## src/rtl/logic_axi4_stream_unpacker_if.sv

```systemverilog
// AXI4-Stream bundle used on both sides of logic_axi4_stream_unpacker.
// DATA_BYTES sets the tdata width; tuser/tdest/tid widths are parameters.
interface logic_axi4_stream_unpacker_if #(
  parameter int DATA_BYTES  = 1,
  parameter int TUSER_WIDTH = 1,
  parameter int TDEST_WIDTH = 1,
  parameter int TID_WIDTH   = 1
);
  logic                     tvalid;
  logic                     tready;
  logic [8*DATA_BYTES-1:0]  tdata;
  logic [DATA_BYTES-1:0]    tkeep;
  logic [DATA_BYTES-1:0]    tstrb;
  logic                     tlast;
  logic [TUSER_WIDTH-1:0]   tuser;
  logic [TDEST_WIDTH-1:0]   tdest;
  logic [TID_WIDTH-1:0]     tid;

  modport master (output tvalid, tdata, tkeep, tstrb, tlast, tuser, tdest, tid,
                  input  tready);
  modport slave  (input  tvalid, tdata, tkeep, tstrb, tlast, tuser, tdest, tid,
                  output tready);
endinterface

```

## src/rtl/logic_axi4_stream_unpacker.sv

```systemverilog
// Wide-to-narrow AXI4-Stream unpacker: one holding buffer plus a slice-select FSM.
// Define LOGIC_AXI4_STREAM_UNPACKER_NULL_SKIP_EN to compress out slices with no kept bytes.
//
// state | meaning
// EMPTY | buffer free, rx_tready=1 once out of reset
// BUSY  | buffered beat being emitted, idx selects the current tx slice
module logic_axi4_stream_unpacker #(
  parameter int RX_TDATA_BYTES = 4,
  parameter int TX_TDATA_BYTES = 1,
  parameter int TUSER_WIDTH    = 1,
  parameter int TDEST_WIDTH    = 1,
  parameter int TID_WIDTH      = 1
) (
  input logic                          aclk,
  input logic                          areset,
  logic_axi4_stream_unpacker_if.slave  rx,
  logic_axi4_stream_unpacker_if.master tx
);
  localparam int N     = RX_TDATA_BYTES / TX_TDATA_BYTES;
  localparam int IDX_W = (N > 1) ? $clog2(N) : 1;
  localparam int RX_W  = 8 * RX_TDATA_BYTES;
  localparam int TX_W  = 8 * TX_TDATA_BYTES;

  if ((RX_TDATA_BYTES % TX_TDATA_BYTES) != 0 || N < 2) begin : g_param_check
    $error("RX_TDATA_BYTES must be a multiple (>=2x) of TX_TDATA_BYTES");
  end

  typedef enum logic {EMPTY, BUSY} state_t;

  state_t                   state_q, state_d;
  logic                     init_q;
  logic [RX_W-1:0]          data_q;
  logic [RX_TDATA_BYTES-1:0] keep_q, strb_q;
  logic                     last_q;
  logic [TUSER_WIDTH-1:0]   user_q;
  logic [TDEST_WIDTH-1:0]   dest_q;
  logic [TID_WIDTH-1:0]     id_q;
  logic [N-1:0]             mask_q, mask_in, mask_rest;
  logic [IDX_W-1:0]         idx_q;
  logic                     last_slice, load, rx_ready;

  function automatic logic [IDX_W-1:0] lowest_set(input logic [N-1:0] m);
    logic [IDX_W-1:0] r;
    r = '0;
    for (int s = N - 1; s >= 0; s--) begin
      if (m[s]) r = IDX_W'(s);
    end
    return r;
  endfunction

  always_comb begin
    mask_in = '0;
`ifdef LOGIC_AXI4_STREAM_UNPACKER_NULL_SKIP_EN
    for (int s = 0; s < N; s++) begin
      mask_in[s] = |rx.tkeep[s*TX_TDATA_BYTES +: TX_TDATA_BYTES];
    end
`else
    mask_in = '1;
`endif
  end

  // Lanes below idx are already cleared, so the rest of the mask tells if idx is last.
  assign mask_rest  = mask_q & ~(N'(1) << idx_q);
  assign last_slice = (mask_rest == '0);

  always_comb begin
    state_d  = state_q;
    rx_ready = 1'b0;
    load     = 1'b0;
    case (state_q)
      EMPTY: begin
        rx_ready = init_q;
        load     = rx.tvalid & init_q;
      end
      BUSY: begin
        if (tx.tready && last_slice) begin
          rx_ready = 1'b1;
          state_d  = EMPTY;
          load     = rx.tvalid;
        end
      end
      default: state_d = EMPTY;
    endcase
    if (load) state_d = ((mask_in != '0) || rx.tlast) ? BUSY : EMPTY;
  end

  always_ff @(posedge aclk or posedge areset) begin
    if (areset) begin
      state_q <= EMPTY;
      init_q  <= 1'b0;
      data_q  <= '0;
      keep_q  <= '0;
      strb_q  <= '0;
      last_q  <= 1'b0;
      user_q  <= '0;
      dest_q  <= '0;
      id_q    <= '0;
      mask_q  <= '0;
      idx_q   <= '0;
    end else begin
      init_q  <= 1'b1;
      state_q <= state_d;
      if (load) begin
        data_q <= rx.tdata;
        keep_q <= rx.tkeep;
        strb_q <= rx.tstrb;
        last_q <= rx.tlast;
        user_q <= rx.tuser;
        dest_q <= rx.tdest;
        id_q   <= rx.tid;
        mask_q <= mask_in;
        idx_q  <= lowest_set(mask_in);
      end else if (state_q == BUSY && tx.tready) begin
        mask_q <= mask_rest;
        idx_q  <= lowest_set(mask_rest);
      end
    end
  end

  always_comb begin
    tx.tvalid = (state_q == BUSY);
    tx.tlast  = (state_q == BUSY) & last_q & last_slice;
    tx.tdata  = data_q[int'(idx_q)*TX_W +: TX_W];
    tx.tkeep  = keep_q[int'(idx_q)*TX_TDATA_BYTES +: TX_TDATA_BYTES];
    tx.tstrb  = strb_q[int'(idx_q)*TX_TDATA_BYTES +: TX_TDATA_BYTES];
    tx.tuser  = user_q;
    tx.tdest  = dest_q;
    tx.tid    = id_q;
    rx.tready = rx_ready;
  end
endmodule

```

## src/flat_wrapper.sv

```systemverilog
// flat-port wrapper written by rule: the top's interface ports become plain ports
module logic_axi4_stream_unpacker_flat 
#(
  parameter int RX_TDATA_BYTES = 4,
  parameter int TX_TDATA_BYTES = 1,
  parameter int TUSER_WIDTH    = 1,
  parameter int TDEST_WIDTH    = 1,
  parameter int TID_WIDTH      = 1
)
  (aclk, areset, rx_tvalid, rx_tdata, rx_tkeep, rx_tstrb, rx_tlast, rx_tuser, rx_tdest, rx_tid, rx_tready, tx_tvalid, tx_tdata, tx_tkeep, tx_tstrb, tx_tlast, tx_tuser, tx_tdest, tx_tid, tx_tready);
  logic_axi4_stream_unpacker_if #(.DATA_BYTES((4)), .TUSER_WIDTH(TUSER_WIDTH), .TDEST_WIDTH(TDEST_WIDTH), .TID_WIDTH(TID_WIDTH)) rx_i ();
  logic_axi4_stream_unpacker_if #(.DATA_BYTES((1)), .TUSER_WIDTH(TUSER_WIDTH), .TDEST_WIDTH(TDEST_WIDTH), .TID_WIDTH(TID_WIDTH)) tx_i ();
  input logic aclk;
  input logic areset;
  input wire logic [$bits(rx_i.tvalid)-1:0] rx_tvalid;
  input wire logic [$bits(rx_i.tdata)-1:0] rx_tdata;
  input wire logic [$bits(rx_i.tkeep)-1:0] rx_tkeep;
  input wire logic [$bits(rx_i.tstrb)-1:0] rx_tstrb;
  input wire logic [$bits(rx_i.tlast)-1:0] rx_tlast;
  input wire logic [$bits(rx_i.tuser)-1:0] rx_tuser;
  input wire logic [$bits(rx_i.tdest)-1:0] rx_tdest;
  input wire logic [$bits(rx_i.tid)-1:0] rx_tid;
  output wire logic [$bits(rx_i.tready)-1:0] rx_tready;
  output wire logic [$bits(tx_i.tvalid)-1:0] tx_tvalid;
  output wire logic [$bits(tx_i.tdata)-1:0] tx_tdata;
  output wire logic [$bits(tx_i.tkeep)-1:0] tx_tkeep;
  output wire logic [$bits(tx_i.tstrb)-1:0] tx_tstrb;
  output wire logic [$bits(tx_i.tlast)-1:0] tx_tlast;
  output wire logic [$bits(tx_i.tuser)-1:0] tx_tuser;
  output wire logic [$bits(tx_i.tdest)-1:0] tx_tdest;
  output wire logic [$bits(tx_i.tid)-1:0] tx_tid;
  input wire logic [$bits(tx_i.tready)-1:0] tx_tready;
  assign rx_i.tvalid = rx_tvalid;
  assign rx_i.tdata = rx_tdata;
  assign rx_i.tkeep = rx_tkeep;
  assign rx_i.tstrb = rx_tstrb;
  assign rx_i.tlast = rx_tlast;
  assign rx_i.tuser = rx_tuser;
  assign rx_i.tdest = rx_tdest;
  assign rx_i.tid = rx_tid;
  assign rx_tready = rx_i.tready;
  assign tx_tvalid = tx_i.tvalid;
  assign tx_tdata = tx_i.tdata;
  assign tx_tkeep = tx_i.tkeep;
  assign tx_tstrb = tx_i.tstrb;
  assign tx_tlast = tx_i.tlast;
  assign tx_tuser = tx_i.tuser;
  assign tx_tdest = tx_i.tdest;
  assign tx_tid = tx_i.tid;
  assign tx_i.tready = tx_tready;
  logic_axi4_stream_unpacker #(.RX_TDATA_BYTES(RX_TDATA_BYTES), .TX_TDATA_BYTES(TX_TDATA_BYTES), .TUSER_WIDTH(TUSER_WIDTH), .TDEST_WIDTH(TDEST_WIDTH), .TID_WIDTH(TID_WIDTH)) u_core (.aclk(aclk), .areset(areset), .rx(rx_i), .tx(tx_i));
endmodule
```

## config.mk

```make
export PLATFORM = ihp-sg13g2
export DESIGN_NAME = logic_axi4_stream_unpacker_flat
export DESIGN_NICKNAME = d
export VERILOG_FILES = /design/src/rtl/logic_axi4_stream_unpacker_if.sv /design/src/rtl/logic_axi4_stream_unpacker.sv /design/src/flat_wrapper.sv
export SDC_FILE = /design/constraint.sdc
export NUM_CORES = 1
export LEC_CHECK = 0
export BUFFER_PORTS_ARGS = -buffer_cell sg13g2_buf_2
export CELL_PAD_IN_SITES_DETAIL_PLACEMENT = 0
export CELL_PAD_IN_SITES_GLOBAL_PLACEMENT = 1
export CORE_MARGIN = 22
export CORE_UTILIZATION = 49
export DETAILED_ROUTE_END_ITERATION = 6
export PLACE_DENSITY = 0.94
export SLEW_MARGIN = 20
export SYNTH_ARGS = -nofsm -noshare
export SYNTH_HDL_FRONTEND = slang
export SYNTH_SLANG_ARGS = --single-unit
```

## constraint.sdc

```tcl
create_clock -name aclk -period 2.3 [get_ports aclk]
set_clock_uncertainty 0.1 [all_clocks]
set_input_delay 0.115 -clock aclk [delete_from_list [all_inputs] [get_ports aclk]]
set_output_delay 0.115 -clock aclk [all_outputs]
set_load 0.005 [all_outputs]
```

==> results of run 1 <==
-- report_power, final --
part / internal [mW] / total (mW) / switching [mW]
clock: 0.150 / 0.349 / 0.199
sequential: 1.71 / 1.95 / 0.246
combinational: 0.712 / 1.48 / 0.769
total: 2.57 / 3.78 / 1.21
-- critical path, stage by stage, from the launching register on --
cell	delay [ns]
dfrbpq_1	0.21
buf_1	0.20
nand2b_1	0.12
or4_1	0.18
nand3_1	0.06
buf_1	0.20
buf_1	0.22
a21o_1	0.15
buf_2	0.07
-- cell usage after synthesis (all sizes together) (2+ instances only) --
library cell,n
a21o,3
a21oi,3
buf,41
dfrbpq,52
inv,3
mux4,10
nand2,91
nand2b,5
nand3,46
nand4,89
nor2,3
nor2b,2
nor3,3
o21ai,9
or2,2
or3,2
-- cells by family (layout without fill, tap and decap cells) --
logic type	Yosys count	after routing	share of synthesized area
compound gates	16	16	0.0270
buf+inv	44	168	0.0901
flops	52	52	0.426
mux	11	11	0.0667
other cells	1	1	0.00121
simple gates	247	247	0.389
-- timing repair --
item / 4_1_cts / 5_1_grt
gates resized for setup: 0 / 0
setup buffers: 0 / 0
setup endpoints to repair: 0 / 0
hold buffers: 27 / 2
hold endpoints to repair: 27 / 2
-- registers in the layout, summed over array words and instances, names as in the netlist --
| signal | flops |
|---|---|
| u_core.idx_q | 2 |
| u_core.last_q | 1 |
| u_core.tx.tid | 1 |
| u_core.data_q | 32 |
| u_core.keep_q | 4 |
| u_core.tx.tuser | 1 |
| u_core.init_q | 1 |
| u_core.tx.tdest | 1 |
| u_core.tx.tvalid | 1 |
| u_core.mask_q | 4 |
| u_core.strb_q | 4 |
-- cell type report --
type | instances | area share
repair buffers | 152 | 0.209
clock buffers | 9 | 0.0184
inverters | 3 | 0.00230
flip-flops and latches | 52 | 0.359
clock inverters | 4 | 0.00307
multi-input cells | 274 | 0.407
tie cells | 1 | 0.00102
-- cell usage in the layout, fill, tap and decap left out, drive strengths merged --
cell type,n
nor3,3
and2,1
a221oi,1
mux4,10
nor2,3
tiehi,1
nand3,46
nand4,89
a21o,3
mux2,1
and3,1
or4,1
or2,2
buf,132
a21oi,3
o21ai,9
and4,1
inv,7
dfrbpq,52
nand2,91
nor2b,2
dlygate4sd3,29
nand2b,5
or3,2
-- how the worst max path moves through the flow --
stage | to | slack, ns | depth (start not counted)
floorplan | u_core.data_q[0]$_DFFE_PP0P_ | 0.97 | 1
global placement | u_core.tx.tid$_DFFE_PP0P_ | 0.64 | 8
detailed placement | u_core.data_q[13]$_DFFE_PP0P_ | 0.60 | 8
CTS | rx_tready | 0.44 | 8
global route | rx_tready | 0.28 | 8
finish | rx_tready | 0.41 | 8
-- per-layer routing --
layer   track usage  vias to the layer above  part of all wire
Metal1            -                     1665                 -
Metal3        0.114                      161              0.41
Metal4      0.00193                        2             0.062
Metal2        0.220                     1561              0.53
Metal5            0                        -            0.0012
-- metrics by stage --
stage	utilization	std cells
floorplan	-	371
global placement	0.535	453
detailed placement	0.535	453
CTS	0.584	493
global route	0.586	495
finish	0.586	495
==> reports/metrics.cfg, run 1 <==
[synth]
synth_top_cell_by_area=dfrbpq_1
synthCells=371
synth_seq_cells=52
synthFlopType=dfrbpq_1
ys.warnings.count=1
avgSynthCellArea_sq_um=16.1
synth_nets=419
netlist.area_leader.share=0.426
yosysSeqAreaShare=0.426
synth_area_leaders=dfrbpq_1, nand4_1, nand2_1
synth_cell_types=29
syn-cell-area_sq_um=5980

[routing]
wl_metal2_um=7400
vias_per_cell=6.85
initialDrtViolationCount=316
detail_route.wirelength_um=13900
wl_per_cell_um=28.2
ant_nets=0
wl_metal4_um=867
wl_metal3_um=5660
drt_pre_antenna_iters=5
route.detailed.drc=0
vias=3389

[sta]
grt_setup_unrepaired=no
timing.final.max_slew_violations=0
tightestPinTransition_ns=0.287
setup_ws_ns=0.413
max-slew-margin-rel=0.885
setup-tns-final_ns=0
setup_violations=0
hold_violations=0
timing.fmax_mhz=530
holdWs_ns=0.00314
min_period_ns=1.89
min_period_over_period=0.821
drv_fanout=0

[placed_design]
port_buffers=63
dp_slack_ns=0.600
place_area_sq_um=6470
dp.final_hpwl_um=10800
gp_congestion=0.511

[worst_setup_path]
r2r-start=u_core.idx_q[1]$_DFFE_PP0P_
crit_path_start=u_core.idx_q[1]$_DFFE_PP0P_
ff2ff_setup_slack_ns=0.58
path_max_fanout=8
rr_worst_depth=8
required_ns=2.09
r2r-end=u_core.data_q[13]$_DFFE_PP0P_
cp.arrival_ns=1.67
start_kind=flip-flop
cp-end-kind=primary output
path_class=flip-flop to primary output

[global_route]
grt_start_max_net_pins=9
antenna_found_initial=0
grt_util_all_layers=0.0806
grt_pass1_wl_um=22200
grt_pass1_vias=3320
grt_overflow=0

[worst_hold_path]
min_from=rx_tstrb[2]
hold_path_class=input port to flip-flop
min_to=u_core.strb_q[2]$_DFFE_PP0P_
hold_depth=3

[clocking]
numCtsBuffers=9
cts_root_buf=buf_4
clk_latency_ns=0.24
clockBufferDepth=2
clkTransAtPathRegs_ns=0.05
clkSinkCount=52
cts_tree=built
htreeDepth=3

[pwr]
ir_drop_v=0.00772
power_density_nw_per_um2=533
finalPower_mw=3.78
p_leak_nw=349

[finish]
multiInputGateArea_sq_um=2890
final_nets=541
final_area_sq_um=7100
fillers=666
antennaDiodeCount=0
regArea_sq_um=2550
area_growth_pct=18.6
drive_above_1_share=0.190

[floorplan]
initial_core_util=0.494
die_area_sq_um=23900
row_count=29
nWellTaps=0
die_x_um=155
io_pins=64
coreArea_sq_um=12100
fp.dieH_um=155

[outcome]
status=finished, final reports clean

[job]
maxCapViolations=0

(Power assumes the default switching activity.)
==> run 2: changes to the inputs <==
- CORE_UTILIZATION: 49 -> 41
- PLACE_DENSITY: 0.94 -> 0.84
- clock period: 2.3 -> 1.7 ns (I/O delays scaled with it)
==> reports/metrics.cfg, run 2 (synthesized netlist as in run 1, its figures left out) <==
[outcome]
status=finished, final reports clean

[pwr]
sw_frac_of_total=0.319
power_density_nw_per_um2=697
ir_drop_v=0.0220
p_seq_frac=0.506
internal_power_mw=3.56
finalPower_mw=5.22
power.switching_mw=1.66
pwr-share-comb=0.404
pwr-share-clk=0.090
p_leak_nw=467

[sta]
hold_violations=0
grt_setup_unrepaired=no
min_period_ns=1.55
setup_violations=0
timing.final.max_slew_violations=0
min_period_over_period=0.909
max-slew-margin-rel=0.897
setup-tns-final_ns=0
drv_fanout=0
tightestPinTransition_ns=0.259
timing.fmax_mhz=647

[routing]
drt_pre_antenna_iters=5
route.detailed.drc=0
vias=3479
vias_per_cell=6.65
detail_route.wirelength_um=14500
initialDrtViolationCount=277
wl_per_cell_um=27.7
ant_nets=0

[placed_design]
place_inst=461
dp.final_hpwl_um=11300
port_buffers=63
gp_congestion=0.510

[worst_setup_path]
cp.arrival_ns=1.36
path_class=flip-flop to primary output
required_ns=1.51
start_kind=flip-flop
cp-end-kind=primary output
path_max_fanout=5

[floorplan]
nWellTaps=0
io_pins=64
initial_core_util=0.424
die_x_um=165
fp.dieH_um=165
die_area_sq_um=27200
coreArea_sq_um=14100
row_count=31

[clocking]
clk_latency_ns=0.23
numCtsBuffers=9
clkTransAtPathRegs_ns=0.05
cts_tree=built
cts_root_buf=buf_4
clockBufferDepth=2
clkSinkCount=52
htreeDepth=3

[finish]
layout_common_cells=nand4_1, buf_2, nand2_1
largest_reg_flops=32
top_register=u_core.data_q
area_growth_pct=25.2
regArea_sq_um=2550
final_common_cell=nand4_1
fillers=779
antennaDiodeCount=0
drive_above_1_share=0.201
layout.cells.non_filler=523
final_nets=569
multiInputGateArea_sq_um=2890

[global_route]
grt_pass1_vias=3403
grt_util_all_layers=0.0732
grt_pass1_wl_um=22700
antenna_found_initial=0
grt_start_max_net_pins=9
grt_overflow=0

[job]
maxCapViolations=0

[worst_hold_path]
hold_path_class=input port to flip-flop

## run 2: cell types whose count changed in the layout (fill, tap and decap cells not counted), sizes merged
cell         delta
buf            +11
dlygate4sd3    +17
## run 2: timing repair
action / in CTS / in global routing
gates resized for setup: 0 / 1
hold endpoints to repair: 46 / 0
endpoints found under the setup margin: 0 / 2
hold buffers: 46 / 0
setup buffers: 0 / 3
## run 2: power groups by stage
stage	Sequential, mW	Clock (mW)	Combinational, mW
2_1_floorplan	2.54	0	1.66
3_3_place_gp	2.64	0	1.96
3_5_place_dp	2.66	0	2.01
4_1_cts	2.64	0.484	2.09
5_1_grt	2.68	0.520	2.30
6_report	2.64	0.472	2.11
## run 2: layout make-up
class / instances / share of cell area
Clock inverter: 4 / 0.00291
Inverter: 3 / 0.00218
Clock buffer: 9 / 0.0174
Tie cell: 1 / 0.000969
Multi-Input combinational cell: 274 / 0.386
Sequential cell: 52 / 0.340
Timing Repair Buffer: 180 / 0.250
## run 2: final timing paths
check	start	to	slack (ns)	cells after the start
min in group asynchronous	areset	u_core.data_q[0]$_DFFE_PP0P_	0.39	3
max reg2reg	u_core.idx_q[1]$_DFFE_PP0P_	u_core.strb_q[3]$_DFFE_PP0P_	0.21	9
max	u_core.idx_q[1]$_DFFE_PP0P_	tx_tlast	0.15	8
min	rx_tvalid	u_core.data_q[8]$_DFFE_PP0P_	0.02	3
max in group asynchronous	areset	u_core.data_q[31]$_DFFE_PP0P_	0.60	5
min reg2reg	u_core.mask_q[2]$_DFFE_PP0P_	u_core.mask_q[2]$_DFFE_PP0P_	0.25	2
## run 2: stage by stage
| stage | hold WS (ns) | util | setup slack, ns | cell area (sq um) |
|---|---|---|---|---|
| after floorplan | 0.123 | - | 0.397 | 5980 |
| after global placement | 0.196 | 0.464 | 0.278 | 6550 |
| after detailed placement | 0.206 | 0.464 | 0.215 | 6550 |
| after CTS | 0.0139 | 0.528 | 0.0462 | 7460 |
| after global routing | 0.0158 | 0.531 | 0.0451 | 7490 |
| final | 0.0240 | 0.531 | 0.155 | 7490 |
## run 2: per-layer routing
layer	GRT usage	vias to the layer above	wire length, um
Metal5	0	-	2
Metal4	0.00188	2	636
Metal3	0.104	148	5940
Metal1	-	1720	-
Metal2	0.199	1609	7900
## run 2: critical path, stage by stage (launching register included)
cell	delay [ns]
dfrbpq_1	0.24
mux2_1	0.18
or3_1	0.16
nand3_1	0.05
buf_4	0.10
buf_2	0.09
buf_1	0.11
and3_1	0.13
buf_2	0.07
==> run 3: changes to the inputs <==
- ABC_AREA: unset -> 1
- CORE_UTILIZATION: 41 -> 38
- PLACE_DENSITY: 0.84 -> 0.83
==> reports/metrics.cfg, run 3 <==
[pwr]
ir_drop_v=0.00793
power_density_nw_per_um2=680
p_leak_nw=378

[outcome]
status=finished, final reports clean

[global_route]
antenna_found_initial=0
grt_pass1_vias=2535
grt_overflow=0
grt_start_max_net_pins=9
grt_pass1_wl_um=16400
grt_util_all_layers=0.0621

[finish]
layout_common_cells=nand2_1, buf_2, dfrbpq_1
largest_reg_flops=32
final_common_cell=nand2_1
antennaDiodeCount=0
final_nets=476
layout.cells.non_filler=430
top_register=u_core.data_q
drive_above_1_share=0.186
area_growth_pct=33.0
fin_util=0.525
fillers=684

[synth]
yosysSeqAreaShare=0.558
synth_top_cell_by_area=dfrbpq_1
syn-cell-area_sq_um=4570
synthCells=286
avgSynthCellArea_sq_um=16.0
synth_cell_types=19
synth_most_common_cell=nand2_1
synth_area_leaders=dfrbpq_1, nand2_1, nand3_1
synthFlopType=dfrbpq_1
synth_seq_cells=52
ys.warnings.count=1
synth_nets=334
synthTopCellsByCount=nand2_1, dfrbpq_1, nand3_1
netlist.area_leader.share=0.558

[placed_design]
place_inst=372
port_buffers=63
dp.final_hpwl_um=7970
gp_congestion=0.535

[clocking]
clk_latency_ns=0.24
clockBufferDepth=2
clkTransAtPathRegs_ns=0.05
post_cts_resized=0
clkSinkCount=52
cts_root_buf=buf_4
ctsHoldBuffers=45
numCtsBuffers=9
htreeDepth=3
postCtsSetupRepairBufs=0
cts_tree=built

[routing]
initialDrtViolationCount=123
wl_metal2_um=5430
wl_metal3_um=4710
ant_nets=0
wl_per_cell_um=24.0
drt_pre_antenna_iters=4
detail_route.wirelength_um=10300
wl_metal4_um=194
top_layer_used=Metal4
vias=2309
vias_per_cell=5.37
route.detailed.drc=0

[worst_setup_path]
path_class=flip-flop to primary output
required_ns=1.51
path_max_fanout=7
crit_path_start=u_core.idx_q[0]$_DFFE_PP0P_
r2r-start=u_core.idx_q[1]$_DFFE_PP0P_
start_kind=flip-flop
cp.arrival_ns=1.31
cp-end-kind=primary output

[floorplan]
coreArea_sq_um=11600
die_x_um=154
io_pins=64
die_area_sq_um=23600
row_count=28
fp.dieH_um=154
initial_core_util=0.394
nWellTaps=0

[sta]
drv_fanout=0
min_period_ns=1.49
setup_violations=0
setup-tns-final_ns=0
timing.fmax_mhz=671
min_period_over_period=0.877
grt_setup_unrepaired=no
tightestPinTransition_ns=0.224
max-slew-margin-rel=0.911
timing.final.max_slew_violations=0
hold_violations=0

[worst_hold_path]
hold_path_class=input port to flip-flop
min_from=tx_tready

[job]
maxCapViolations=0

run 3: changes by cell type after synthesis, moves of 4 or more:
| cell | before | now |
|---|---|---|
| nand2_2 | 20 | 3 |
| nor2_1 | 2 | 9 |
| nand4_1 | 89 | 0 |
| a22oi_1 | 0 | 22 |
| buf_1 | 26 | 7 |
| mux4_1 | 10 | 0 |
| nand2b_1 | 5 | 1 |
| nand2_1 | 71 | 111 |
| inv_1 | 3 | 9 |
run 3: final cells by class:
| class | instances | area, sq um | share of cell area |
|---|---|---|---|
| Inverter | 10 | 56.2 | 0.00925 |
| Timing Repair Buffer | 150 | 1630 | 0.268 |
| Multi-Input combinational cell | 204 | 1680 | 0.277 |
| Clock buffer | 9 | 131 | 0.0215 |
| Sequential cell | 52 | 2550 | 0.419 |
| Tie cell | 1 | 7.26 | 0.00119 |
| Clock inverter | 4 | 21.8 | 0.00358 |
run 3: final timing paths:
kind,end,slack (ns),cells after the start
setup / recovery,tx_tdata[7],0.21,7
hold / removal,u_core.tx.tvalid$_DFF_PP0_,0.02,4
setup reg to reg,u_core.keep_q[3]$_DFFE_PP0P_,0.22,10
hold reg to reg,u_core.tx.tid$_DFFE_PP0P_,0.19,2
max in group asynchronous,u_core.data_q[22]$_DFFE_PP0P_,0.95,4
min in group asynchronous,u_core.data_q[7]$_DFFE_PP0P_,0.09,2
run 3: per-stage QoR:
step	worst slack [ns]	power, mW	area, sq um	hold slack [ns]
after global placement	0.252	3.61	5190	0.160
final	0.210	4.13	6080	0.0216
after detailed placement	0.239	3.64	5190	0.160
after CTS	0.184	4.16	6080	0.0117
after floorplan	0.397	3.24	4570	0.0916
after global routing	0.0573	4.39	6080	0.0351
run 3: kinds of logic (layout without fill, tap and decap cells):
family | after synthesis | in the layout | share of synthesized area
AOI/OAI and AO/OA | 30 | 30 | 0.0681
buffers and inverters | 29 | 173 | 0.0723
DFF | 52 | 52 | 0.558
other | 1 | 1 | 0.00159
and+or+nand+nor | 174 | 174 | 0.300
run 3: report_power, final:
part	total (mW)	switching [mW]	internal [mW]
sequential	2.48	0.180	2.30
clock	0.470	0.268	0.202
combinational	1.18	0.658	0.521
run 3: per-layer routing:
layer | vias to the layer above | global-route usage
Metal1 | 1272 | -
Metal2 | 1009 | 0.153
Metal3 | 28 | 0.101
Metal4 | 0 | 0
Metal5 | - | 0
run 3: worst max-delay path, cell delays in order, from the launching register on:
cell and delay (ns):
dfrbpq_1 0.26, inv_1 0.08, nor2_1 0.10, buf_1 0.15, buf_1 0.20, a22oi_1 0.12, nand2_1 0.07, buf_2 0.09
